===== config.mk =====
export PLATFORM = asap7
export DESIGN_NAME = smag_addsub_sched
export DESIGN_NICKNAME = d
export VERILOG_FILES = /design/src/rtl/smag_pkg.sv /design/src/rtl/smag_mag_addsub.sv /design/src/rtl/smag_addsub_sched.sv
export SDC_FILE = /design/constraint.sdc
export NUM_CORES = 1
export LEC_CHECK = 0
export BUFFER_PORTS_ARGS = -buffer_cell BUFx2_ASAP7_75t_R
export CORE_MARGIN = 1
export CORE_UTILIZATION = 45
export CORNER = BC
export DETAILED_ROUTE_END_ITERATION = 16
export PLACE_DENSITY = 0.67
export REMOVE_ABC_BUFFERS = 1
export SLEW_MARGIN = 20
export SYNTH_ARGS = -nofsm -noshare
export SYNTH_HDL_FRONTEND = slang
export SYNTH_SLANG_ARGS = --single-unit

===== constraint.sdc =====
# times in ps, capacitances in fF
create_clock -name clk -period 770 [get_ports clk]
set_input_delay 38.5 -clock clk [delete_from_list [all_inputs] [get_ports clk]]
set_output_delay 38.5 -clock clk [all_outputs]
set_load 0.5 [all_outputs]

===== src/rtl/smag_pkg.sv =====
// Shared types for the sign-magnitude add/subtract scheduler.
// Carries the default magnitude width, the operand struct and the FSM state encoding.
package smag_pkg;

    localparam int WIDTH = 16;

    typedef struct packed {
        logic             sign;
        logic [WIDTH-1:0] mag;
    } smag_t;

    typedef enum logic [2:0] {
        IDLE,
        CMP,
        SUM,
        DIF,
        RESP
    } state_t;

endpackage


===== src/rtl/smag_mag_addsub.sv =====
// Shared WIDTH-bit magnitude unit: Kogge-Stone adder/subtractor plus magnitude comparator.
// Subtraction is x + ~y + 1, so cout is the "no borrow" flag when sub=1.
module smag_mag_addsub #(
    parameter int WIDTH = 16
) (
    input  logic [WIDTH-1:0] x,
    input  logic [WIDTH-1:0] y,
    input  logic             sub,
    output logic [WIDTH-1:0] result,
    output logic             cout,
    output logic             gt,
    output logic             eq
);

    localparam int LEVELS = $clog2(WIDTH);

    logic [WIDTH-1:0] w_ye;
    logic [WIDTH-1:0] w_hs;
    logic [WIDTH-1:0] w_g;
    logic [WIDTH-1:0] w_p;
    logic [WIDTH-1:0] w_gn;
    logic [WIDTH-1:0] w_pn;
    logic [WIDTH-1:0] w_c;

    // Each level merges (G,P) pairs at distance 2^l; after LEVELS levels
    // bit i holds the group generate/propagate over [i:0].
    always_comb begin
        // NOTE: every variable gets a value before any branch or loop, so no latch is inferred.
        w_ye = sub ? ~y : y;
        w_hs = x ^ w_ye;
        w_g  = x & w_ye;
        w_p  = w_hs;
        w_gn = w_g;
        w_pn = w_p;
        for (int l = 0; l < LEVELS; l++) begin
            w_gn = w_g;
            w_pn = w_p;
            for (int i = (1 << l); i < WIDTH; i++) begin
                w_gn[i] = w_g[i] | (w_p[i] & w_g[i-(1 << l)]);
                w_pn[i] = w_p[i] & w_p[i-(1 << l)];
            end
            w_g = w_gn;
            w_p = w_pn;
        end
    end

    assign w_c    = {w_g[WIDTH-2:0] | (w_p[WIDTH-2:0] & {(WIDTH-1){sub}}), sub};
    assign result = w_hs ^ w_c;
    assign cout   = w_g[WIDTH-1] | (w_p[WIDTH-1] & sub);

    assign gt = (x > y);
    assign eq = (x == y);

endmodule


===== src/rtl/smag_addsub_sched.sv =====
// Round-robin scheduler that time-shares one magnitude add/sub unit between NREQ requesters,
// producing the sign-magnitude sum and difference of each accepted operand pair.
module smag_addsub_sched #(
    parameter int WIDTH = smag_pkg::WIDTH,
    parameter int NREQ  = 2
) (
    input  logic                        clk,
    input  logic                        rst_n,
    input  logic [NREQ-1:0]             req_valid,
    input  logic [NREQ*(WIDTH+1)-1:0]   req_a,
    input  logic [NREQ*(WIDTH+1)-1:0]   req_b,
    output logic [NREQ-1:0]             req_ready,
    output logic                        rsp_valid,
    input  logic                        rsp_ready,
    output logic [$clog2(NREQ)-1:0]     rsp_id,
    output logic [WIDTH:0]              rsp_s,
    output logic [WIDTH:0]              rsp_d,
    output logic                        rsp_sc,
    output logic                        rsp_dc,
    output logic                        busy
);

    import smag_pkg::*;

    localparam int IDW = $clog2(NREQ);

    state_t           r_state;
    state_t           w_next;
    logic [WIDTH:0]   r_a;
    logic [WIDTH:0]   r_b;
    logic [WIDTH:0]   r_s;
    logic [WIDTH:0]   r_d;
    logic             r_sc;
    logic             r_dc;
    logic             r_agt;
    logic             r_eq;
    logic [IDW-1:0]   r_id;
    logic [IDW-1:0]   r_last;

    logic             w_gnt_any;
    logic [IDW-1:0]   w_gnt_idx;
    logic [NREQ-1:0]  w_gnt_hot;
    logic [WIDTH:0]   w_sel_a;
    logic [WIDTH:0]   w_sel_b;
    logic             w_xfer;
    int               w_cand;

    logic [WIDTH-1:0] w_ux;
    logic [WIDTH-1:0] w_uy;
    logic             w_usub;
    logic [WIDTH-1:0] w_ures;
    logic             w_ucout;
    logic             w_ugt;
    logic             w_ueq;

    logic             w_sx;
    logic             w_sy;
    logic             w_same;
    logic             w_rsign;
    logic             w_rc;

    // Round-robin: scan starting one past the last winner, first valid requester wins.
    always_comb begin
        w_gnt_any = 1'b0;
        w_gnt_idx = '0;
        w_gnt_hot = '0;
        w_sel_a   = '0;
        w_sel_b   = '0;
        w_cand    = 0;
        for (int k = 0; k < NREQ; k++) begin
            w_cand = int'(r_last) + 1 + k;
            if (w_cand >= NREQ)
                w_cand = w_cand - NREQ;
            for (int j = 0; j < NREQ; j++) begin
                if (!w_gnt_any && (j == w_cand) && req_valid[j]) begin
                    w_gnt_any    = 1'b1;
                    w_gnt_idx    = IDW'(j);
                    w_gnt_hot[j] = 1'b1;
                    w_sel_a      = req_a[j*(WIDTH+1) +: WIDTH+1];
                    w_sel_b      = req_b[j*(WIDTH+1) +: WIDTH+1];
                end
            end
        end
    end

    assign req_ready = (rst_n && (r_state == IDLE)) ? w_gnt_hot : '0;
    assign w_xfer    = |req_ready;

    always_comb begin
        w_next = r_state;
        unique case (r_state)
            IDLE:    if (w_xfer) w_next = CMP;
            CMP:     w_next = SUM;
            SUM:     w_next = DIF;
            DIF:     w_next = RESP;
            RESP:    if (rsp_ready) w_next = IDLE;
            default: w_next = IDLE;
        endcase
    end

    // DIF is A + (-B): only B's effective sign changes.
    assign w_sx   = r_a[WIDTH];
    assign w_sy   = (r_state == DIF) ? ~r_b[WIDTH] : r_b[WIDTH];
    assign w_same = (w_sx == w_sy);

    // Unlike signs subtract smaller from larger, using the flags registered in CMP.
    always_comb begin
        w_ux   = '0;
        w_uy   = '0;
        w_usub = 1'b0;
        if (r_state == CMP) begin
            w_ux = r_a[WIDTH-1:0];
            w_uy = r_b[WIDTH-1:0];
        end else if ((r_state == SUM) || (r_state == DIF)) begin
            w_usub = ~w_same;
            if (w_same || r_agt || r_eq) begin
                w_ux = r_a[WIDTH-1:0];
                w_uy = r_b[WIDTH-1:0];
            end else begin
                w_ux = r_b[WIDTH-1:0];
                w_uy = r_a[WIDTH-1:0];
            end
        end
    end

    smag_mag_addsub #(
        .WIDTH (WIDTH)
    ) u_mag (
        .x      (w_ux),
        .y      (w_uy),
        .sub    (w_usub),
        .result (w_ures),
        .cout   (w_ucout),
        .gt     (w_ugt),
        .eq     (w_ueq)
    );

    // A zero magnitude is always +0 unless it is the wrapped result of an overflow.
    always_comb begin
        w_rc    = w_same & w_ucout;
        w_rsign = 1'b0;
        if (w_same) begin
            if (w_ucout || (|w_ures))
                w_rsign = w_sx;
        end else if (!r_eq) begin
            w_rsign = r_agt ? w_sx : w_sy;
        end
    end

    always_ff @(posedge clk or negedge rst_n) begin
        if (!rst_n)
            r_state <= IDLE;
        else
            // NOTE: sequential state uses non-blocking assignments so all registers update together.
            r_state <= w_next;
    end

    always_ff @(posedge clk or negedge rst_n) begin
        if (!rst_n) begin
            r_a    <= '0;
            r_b    <= '0;
            r_id   <= '0;
            r_last <= IDW'(NREQ - 1);
            r_agt  <= 1'b0;
            r_eq   <= 1'b0;
            r_s    <= '0;
            r_sc   <= 1'b0;
            r_d    <= '0;
            r_dc   <= 1'b0;
        end else begin
            if (w_xfer) begin
                r_a    <= w_sel_a;
                r_b    <= w_sel_b;
                r_id   <= w_gnt_idx;
                r_last <= w_gnt_idx;
            end
            if (r_state == CMP) begin
                r_agt <= w_ugt;
                r_eq  <= w_ueq;
            end
            if (r_state == SUM) begin
                r_s  <= {w_rsign, w_ures};
                r_sc <= w_rc;
            end
            if (r_state == DIF) begin
                r_d  <= {w_rsign, w_ures};
                r_dc <= w_rc;
            end
        end
    end

    assign rsp_valid = (r_state == RESP);
    assign busy      = (r_state != IDLE);
    assign rsp_id    = r_id;
    assign rsp_s     = r_s;
    assign rsp_d     = r_d;
    assign rsp_sc    = r_sc;
    assign rsp_dc    = r_dc;

endmodule

==> results of run 1 <==
final cells by class:
cell class              instances  area, um^2
repair buffers                119        8.86
well taps                     112        3.27
clock inverters                 4       0.335
clock buffers                  12        1.56
fillers                      1243         112
inverters                      81        3.56
tie cells                      77        3.37
flip-flops and latches         77        29.2
multi-input cells             612        68.5
cells in the final DEF, fill, tap and decap left out, types with 3 or more instances in the layout:
master,Yosys,layout
DFFASRHQNx1,77,77
BUFx3,8,4
NOR2x1,51,51
NAND2x1,50,50
OA31x2,4,4
OR3x1,36,36
AOI21x1,19,19
INVx1,80,80
INVx4,0,3
XNOR2x2,30,30
AO21x1,69,68
AO32x1,23,23
AO221x1,7,7
MAJx2,13,13
OR2x2,7,7
OR4x1,6,6
OAI22x1,6,6
NAND3x1,4,4
BUFx2,47,114
AND3x1,43,43
OA211x2,21,21
OR5x1,3,3
OA21x2,48,48
AND2x2,41,41
AO211x2,12,12
OAI21x1,10,10
NOR3x1,4,4
XNOR2x1,3,3
AOI22x1,12,12
AND4x1,17,17
BUFx4,0,9
AO31x2,3,3
AO22x1,37,37
XOR2x2,14,14
OA22x2,8,8
TIEHIx1,1,77
cell usage after synthesis (2+ instances only):
| cell type | count | area (um^2) |
|---|---|---|
| INVx1 | 80 | 3.50 |
| DFFASRHQNx1 | 77 | 29.2 |
| AO21x1 | 69 | 6.04 |
| NOR2x1 | 51 | 4.46 |
| NAND2x1 | 50 | 4.37 |
| OA21x2 | 48 | 4.90 |
| BUFx2 | 47 | 3.43 |
| AND3x1 | 43 | 3.76 |
| AND2x2 | 41 | 3.59 |
| AO22x1 | 37 | 4.86 |
| OR3x1 | 36 | 3.15 |
| XNOR2x2 | 30 | 4.81 |
| AO32x1 | 23 | 2.68 |
| OA211x2 | 21 | 2.45 |
| AOI21x1 | 19 | 2.22 |
| AND4x1 | 17 | 1.74 |
| XOR2x2 | 14 | 2.25 |
| MAJx2 | 13 | 1.71 |
| AO211x2 | 12 | 2.80 |
| AOI22x1 | 12 | 1.75 |
| OAI21x1 | 10 | 1.17 |
| BUFx3 | 8 | 0.700 |
| OA22x2 | 8 | 1.17 |
| AO221x1 | 7 | 1.02 |
| OR2x2 | 7 | 0.612 |
| OAI22x1 | 6 | 0.875 |
| OR4x1 | 6 | 0.612 |
| NAND3x1 | 4 | 0.642 |
| NOR3x1 | 4 | 0.642 |
| OA31x2 | 4 | 0.875 |
| AO31x2 | 3 | 0.700 |
| BUFx6f | 3 | 0.437 |
| OR5x1 | 3 | 0.350 |
| XNOR2x1 | 3 | 0.525 |
| AO222x2 | 2 | 0.350 |
| AOI211x1 | 2 | 0.350 |
| BUFx4f | 2 | 0.233 |
kinds of logic after synthesis:
logic type | share of synthesized area (%)
AND/OR/NAND/NOR | 22.8
flip-flops | 27.5
other | 0.0412
AO/OA/AOI/OAI | 33.0
XOR/XNOR | 7.15
adder cells (fa/ha/maj) | 1.61
buffers and inverters | 7.87
metrics by stage:
step / cell area, um^2 / utilization (%)
finish: 119 / 51.4
global route: 119 / 51.4
CTS: 118 / 51.3
detailed placement: 116 / 50.4
global placement: 116 / 50.4
floorplan: 105 / -
critical path, cell delays in order (launching register included):
cell	delay (ps)
DFFASRHQNx1	77
INVx1	51
AND2x2	53
NAND2x2	75
AND3x1	38
AOI21x1	11
OR2x2	28
OA22x2	24
OA211x2	26
OR4x1	30
AND2x2	20
NAND3x1	12
OA211x2	22
path summary, 6_finish.rpt:
kind / startpoint / endpoint / slack (ps) / cells past startpoint
max: r_state[1]$_DFFE_PN0P_ / rsp_s[16]$_DFFE_PN0P_ / 256 / 12
min: rsp_ready / r_state[2]$_DFFE_PN0P_ / 4 / 3
max reg2reg: r_state[1]$_DFFE_PN0P_ / rsp_s[16]$_DFFE_PN0P_ / 256 / 12
max in group asynchronous: rst_n / rsp_d[14]$_DFFE_PN0P_ / 642 / 3
min in group asynchronous: rst_n / r_a[14]$_DFFE_PN0P_ / 8 / 2
min reg2reg: rsp_id$_DFFE_PN0P_ / rsp_id$_DFFE_PN0P_ / 40 / 1
registers in the layout (all words and copies together) (netlist names):
signal   flops
r_a         17
r_b         17
rsp_d       17
rsp_s       17
r_state      3
r_agt        1
r_eq         1
r_last       1
rsp_dc       1
rsp_id       1
rsp_sc       1
routing by layer:
metal	vias to the layer above	share of wire, %	GRT usage, %
M7	-	0	0
M6	0	0.042	0
M5	2	3.0	2.58
M4	79	11	2.40
M3	572	47	18.0
M2	4584	39	23.4
M1	3190	-	-
==> qor_table.md, run 1 <==
| Parameter | Value | Unit |
| --- | --- | --- |
| Worst-case setup margin in the final layout | 256 | ps |
| Final max-slew violation count | 0 | - |
| Setup_tns | 0 | ps |
| Number of placed instances with taps included | 1076 | - |
| Ant diodes | 0 | - |
| Number of detailed-routing iterations run before antenna repair | 4 | - |
| Buffers on Ports | 113 | - |
| Worst clock skew on the final layout | 3.66 | ps |
| WP data required | 805 | ps |
| TritonCTS clock tree | built | - |
| Fmax | 1950 | MHz |
| Hold Vio Cnt, Final | 0 | - |
| Post-synthesis instance area | 106 | um^2 |
| M3 Wirelength | 1110 | um |
| Share of synthesized area occupied by flip-flops and latches | 27.5 | % |
| Count of instances resized after the clock tree is built | 0 | - |
| Status | finished clean | - |
| Hold-fix buffers at CTS | 1 | - |
| Yosys synthesis warning count | 1 | - |
| MaxCap Viol Count | 0 | - |
| Commonest register cell after synthesis | DFFASRHQNx1 | - |
| Number of synthesized register bits | 77 | - |
| Crit start category | flop | - |
| Pin count of the biggest net entering global routing | 57 | - |
| Global placer's final weighted congestion | 0.608 | - |
| CTS clock-pin slew for the worst setup and hold paths | 20 | ps |
| Clock latency reported for the late side of the worst-skew pair | 50 | ps |
| Number of global-route vias before repair | 7395 | - |
| Synthesized instance count | 831 | - |
| Number of library cell types mapped by synthesis | 46 | - |
| Dpl ws | 279 | ps |
| Fraction of layout cells with a size suffix above 1 | 35.1 | % |
| Clock root cell | BUFx4 | - |
| # clock sinks | 77 | - |
| Post-layout min period | 514 | ps |
| I/O pin count | 114 | - |
| Number of nets with antenna violations after detailed routing | 0 | - |
| Core footprint | 231 | um^2 |
| Layout Nets | 1050 | - |
| Share of the clock period used by the worst path | 66.7 | % |
| Type of destination of the critical path | flop | - |
| Effective utilization at floorplan | 45.9 | % |
| Minimum hold slack | 4.06 | ps |
| Type of the most critical hold path | in2reg | - |
| Horiz. Die Dim | 17.4 | um |
| Asr flop ratio synth | 100 | % |
| Post-Layout Cell Count | 1094 | - |
| CTS Buf Count | 9 | - |
| Unrepaired setup endpoints after global routing | no | - |
| Layout overhead on the synthesized area | 11.8 | % |
| Critical Path Fanout Max | 43 | - |
| Global-route wire length before repair | 3740 | um |
| Max-slew headroom | 31.9 | % |
| Final routed wirelength across all metal layers | 2370 | um |
| Area of the die | 301 | um^2 |
| Drt initial violations | 150 | - |
| Overall overflow remaining after global route | 0 | - |
| Die height | 17.4 | um |
| Total setup buffers inserted after CTS | 0 | - |
| M4 wire length | 253 | um |
| Worst-Margin Slew | 218 | ps |
| Total routing usage reported by global routing | 9.46 | % |
| Remaining design rule violation count | 0 | - |
| DPL Wire Length | 1800 | um |
| Final-report setup violation count | 0 | - |
| Signal arrival time at the worst endpoint | 549 | ps |
| Average vias per placed instance | 7.70 | - |
| Worst setup path class | reg2reg | - |
| M2 wire length | 928 | um |
| Average routed wire per standard cell | 2.16 | um |
| CTS max path bufs | 2 | - |
| Clock H-tree levels | 3 | - |
| Standard-cell row count | 56 | - |
| Via total after detailed routing | 8427 | - |
| Avg Synthesized Cell Area | 0.128 | um^2 |
Power of run 1 is not shown: default switching activity piles up to over one toggle a cycle in this logic, so the estimate is an artifact.
==> run 2: changes to the inputs <==
--- a/config.mk
+++ b/config.mk
@@ -10,7 +10,7 @@
 export CORE_UTILIZATION = 45
 export CORNER = BC
 export DETAILED_ROUTE_END_ITERATION = 16
-export PLACE_DENSITY = 0.67
+export PLACE_DENSITY = 0.69
 export REMOVE_ABC_BUFFERS = 1
 export SLEW_MARGIN = 20
 export SYNTH_ARGS = -nofsm -noshare
==> constraint.sdc (replaced) <==
# times in ps, capacitances in fF
create_clock -name clk -period 420 [get_ports clk]
set_input_delay 21 -clock clk [delete_from_list [all_inputs] [get_ports clk]]
set_output_delay 21 -clock clk [all_outputs]
set_load 0.5 [all_outputs]
==> qor_table.md, run 2 (synthesized netlist as in run 1, its figures left out) <==
| Parameter | Value | Unit | Delta |
| --- | --- | --- | --- |
| Min-delay src | req_a[2] | - |  |
| Worst-case setup margin in the final layout | 12.5 | ps | -244 ps |
| Top library cells by usage in the layout, fill and taps aside | BUFx2, INVx1, DFFASRHQNx1, TIEHIx1, AO21x1 | - |  |
| Worst-Margin Slew | 140 | ps | -77.5 ps |
| Clock H-tree levels | 3 | - | unchanged |
| CTS max path bufs | 2 | - | unchanged |
| Fmax | 2450 | MHz | +26% |
| Dpl ws | 18.2 | ps | -261 ps |
| Number of filler cells placed in the layout | 1287 | - | +3.5% |
| Total setup buffers inserted after CTS | 0 | - | unchanged |
| MaxCap Viol Count | 0 | - | unchanged |
| Type of the most critical hold path | in2reg | - |  |
| Die height | 17.4 | um | unchanged |
| Pin count of the biggest net entering global routing | 70 | - | +23% |
| WP data required | 455 | ps | -350 ps |
| Core footprint | 231 | um^2 | unchanged |
| LEAKAGE | 0.0701 | uW |  |
| Final cell utilization of the core | 54.2 | % | +2.8 points |
| Standard-cell row count | 56 | - | unchanged |
| Critical-path cell list | XNOR2x1, XNOR2x2, BUFx3, AND2x2, AOI22x1, MAJx2, OAI22x1, OA22x2, OA211x2, OR4x1, AND2x2, NAND3x1, OA211x2 | - |  |
| CTS Buf Count | 9 | - | unchanged |
| Final routed wirelength across all metal layers | 2450 | um | +3.4% |
| Final max-slew violation count | 0 | - | unchanged |
| Global-route wire length before repair | 3830 | um | +2.5% |
| Overall overflow remaining after global route | 0 | - | unchanged |
| Effective utilization at floorplan | 45.9 | % | unchanged |
| Most common cell after layout, fill and taps aside | BUFx2 | - |  |
| Layout Cell Area excl Fill | 125 | um^2 | +5.5% |
| Buffers on Ports | 113 | - | unchanged |
| Average routed wire per standard cell | 2.07 | um | -4.2% |
| Drt initial violations | 225 | - | +50% |
| Critical Path Fanout Max | 13 | - | -70% |
| I/O pin count | 114 | - | unchanged |
| Max-slew headroom | 56.1 | % | +24 points |
| Hold Vio Cnt, Final | 0 | - | unchanged |
| Number of nets with antenna violations after detailed routing | 0 | - | unchanged |
| TritonCTS clock tree | built | - |  |
| Fraction of layout cells with a size suffix above 1 | 40.4 | % | +5.3 points |
| Average vias per placed instance | 7.32 | - | -4.9% |
| Worst r2r src | r_b[16]$_DFFE_PN0P_ | - |  |
| Via total after detailed routing | 8649 | - | +2.6% |
| CTS clock-pin slew for the worst setup and hold paths | 19 | ps | about the same |
| Clock root cell | BUFx4 | - |  |
| Layout Nets | 1138 | - | +8.4% |
| Capturing point of the worst reg2reg path | rsp_s[16]$_DFFE_PN0P_ | - |  |
| Max rail drop VDD | 7400 | uV |  |
| Share of the clock period used by the worst path | 97.0 | % | +30 points |
| # clock sinks | 77 | - | unchanged |
| Slowest CP cell | DFFASRHQNx1 | - |  |
| Crit start category | flop | - |  |
| Worst setup path class | reg2reg | - |  |
| Instance count along the most critical hold path | 4 | - | +1 |
| Number of detailed-routing iterations run before antenna repair | 6 | - | +2 |
| Global placer's final weighted congestion | 0.599 | - | -1.4% |
| Clock latency reported for the late side of the worst-skew pair | 49 | ps | about the same |
| WHS Endpoint | r_a[2]$_DFFE_PN0P_ | - |  |
| Worst reg2reg path depth | 13 | - | +1 |
| Power density over cell area | 27700 | nW/um^2 |  |
| Horiz. Die Dim | 17.4 | um | unchanged |
| Reg2reg setup slack | 13 | ps | -244 ps |
| DPL Wire Length | 1870 | um | +3.6% |
| Type of destination of the critical path | flop | - |  |
| Total routing usage reported by global routing | 9.70 | % | +0.24 points |
| Ant diodes | 0 | - | unchanged |
| Status | finished clean | - |  |
| Worst clock skew on the final layout | 3.24 | ps | -0.427 ps |
| Placement Cell Area | 118 | um^2 | +1.3% |
| Layout overhead on the synthesized area | 18.0 | % |  |
| Post-layout min period | 407 | ps | -106 ps |
| Unrepaired setup endpoints after global routing | no | - |  |
| Largest stage delay, worst path | 58 | ps | -19 ps |
| Area of the die | 301 | um^2 | unchanged |
| Remaining design rule violation count | 0 | - | unchanged |
| Final-report setup violation count | 0 | - | unchanged |
| Number of global-route vias before repair | 7831 | - | +5.9% |
| Signal arrival time at the worst endpoint | 443 | ps | -106 ps |
-- run 2: cell types whose count changed in the layout (fill, tap and decap cells not counted) --
cell,previous run,this run
BUFx2,114,187
BUFx3,4,18
BUFx6f,0,2
INVx4,3,1
BUFx10,1,0
INVx3,1,2
-- run 2: cell type report --
type / instances / area (um^2) / share of cell area, %
Clock buffer: 12 / 1.40 / 1.12
Multi-Input combinational cell: 612 / 68.5 / 54.7
Timing Repair Buffer: 207 / 15.7 / 12.5
Inverter: 81 / 3.56 / 2.84
Tap cell: 112 / 3.27 / 2.61
Tie cell: 77 / 3.37 / 2.69
Sequential cell: 77 / 29.2 / 23.3
Clock inverter: 3 / 0.233 / 0.186
-- run 2: how the worst max path moves through the flow --
stage                                 from               endpoint  slack [ps]  cells past startpoint
floorplan           r_state[0]$_DFFE_PN0P_  rsp_s[16]$_DFFE_PN0P_         -57                     12
global placement       r_b[16]$_DFFE_PN0P_  rsp_s[16]$_DFFE_PN0P_          22                     13
detailed placement     r_b[16]$_DFFE_PN0P_  rsp_s[16]$_DFFE_PN0P_          18                     13
CTS                    r_b[16]$_DFFE_PN0P_  rsp_s[16]$_DFFE_PN0P_          12                     13
global route           r_b[16]$_DFFE_PN0P_  rsp_s[16]$_DFFE_PN0P_           1                     13
finish                 r_b[16]$_DFFE_PN0P_  rsp_s[16]$_DFFE_PN0P_          13                     13
-- run 2: per-stage QoR --
| stage | setup TNS (ps) | power, uW | hold slack, ps | std cells |
|---|---|---|---|---|
| 2_1_floorplan | -403 | 2840 | -4.79 | 847 |
| 3_3_place_gp | 0 | 3230 | 38.1 | 1092 |
| 3_5_place_dp | 0 | 3240 | 39.1 | 1092 |
| 4_1_cts | 0 | 3460 | 6.14 | 1180 |
| 5_1_grt | 0 | 3590 | 4.68 | 1181 |
| 6_report | 0 | 3460 | 7.73 | 1181 |
-- run 2: layer usage --
layer / vias up / GRT usage (%) / routed length (um)
M1: 3365 / - / -
M2: 4630 / 23.7 / 965
M3: 588 / 18.8 / 1150
M4: 66 / 2.39 / 258
M5: 0 / 2.63 / 72
M6: 0 / 0 / 0
M7: - / 0 / 0
-- run 2: what timing repair did --
| action | 4_1_cts | 5_1_grt |
|---|---|---|
| endpoints found under the setup margin | 0 | 1 |
| hold endpoints to repair | 66 | 0 |
| resized for setup | 0 | 0 |
| hold buffers | 73 | 0 |
-- run 2: power breakdown --
part | internal, uW | switching (uW) | leakage [uW]
clock network | 84.6 | 97.3 | 0.00127
registers | 467 | 164 | 0.00888
logic | 1320 | 1330 | 0.0599
total | 1870 | 1600 | 0.0701
-- run 2: worst max-delay path: cells and delay by family, from the launching register on --
kind / cells / cell delay [ps]
xor+xnor: 2 / 64
flops: 1 / 58
compound gates: 5 / 117
simple gates: 4 / 98
fa+ha+maj: 1 / 27
buf+inv: 1 / 22
Power figures use the tool's default switching activity.
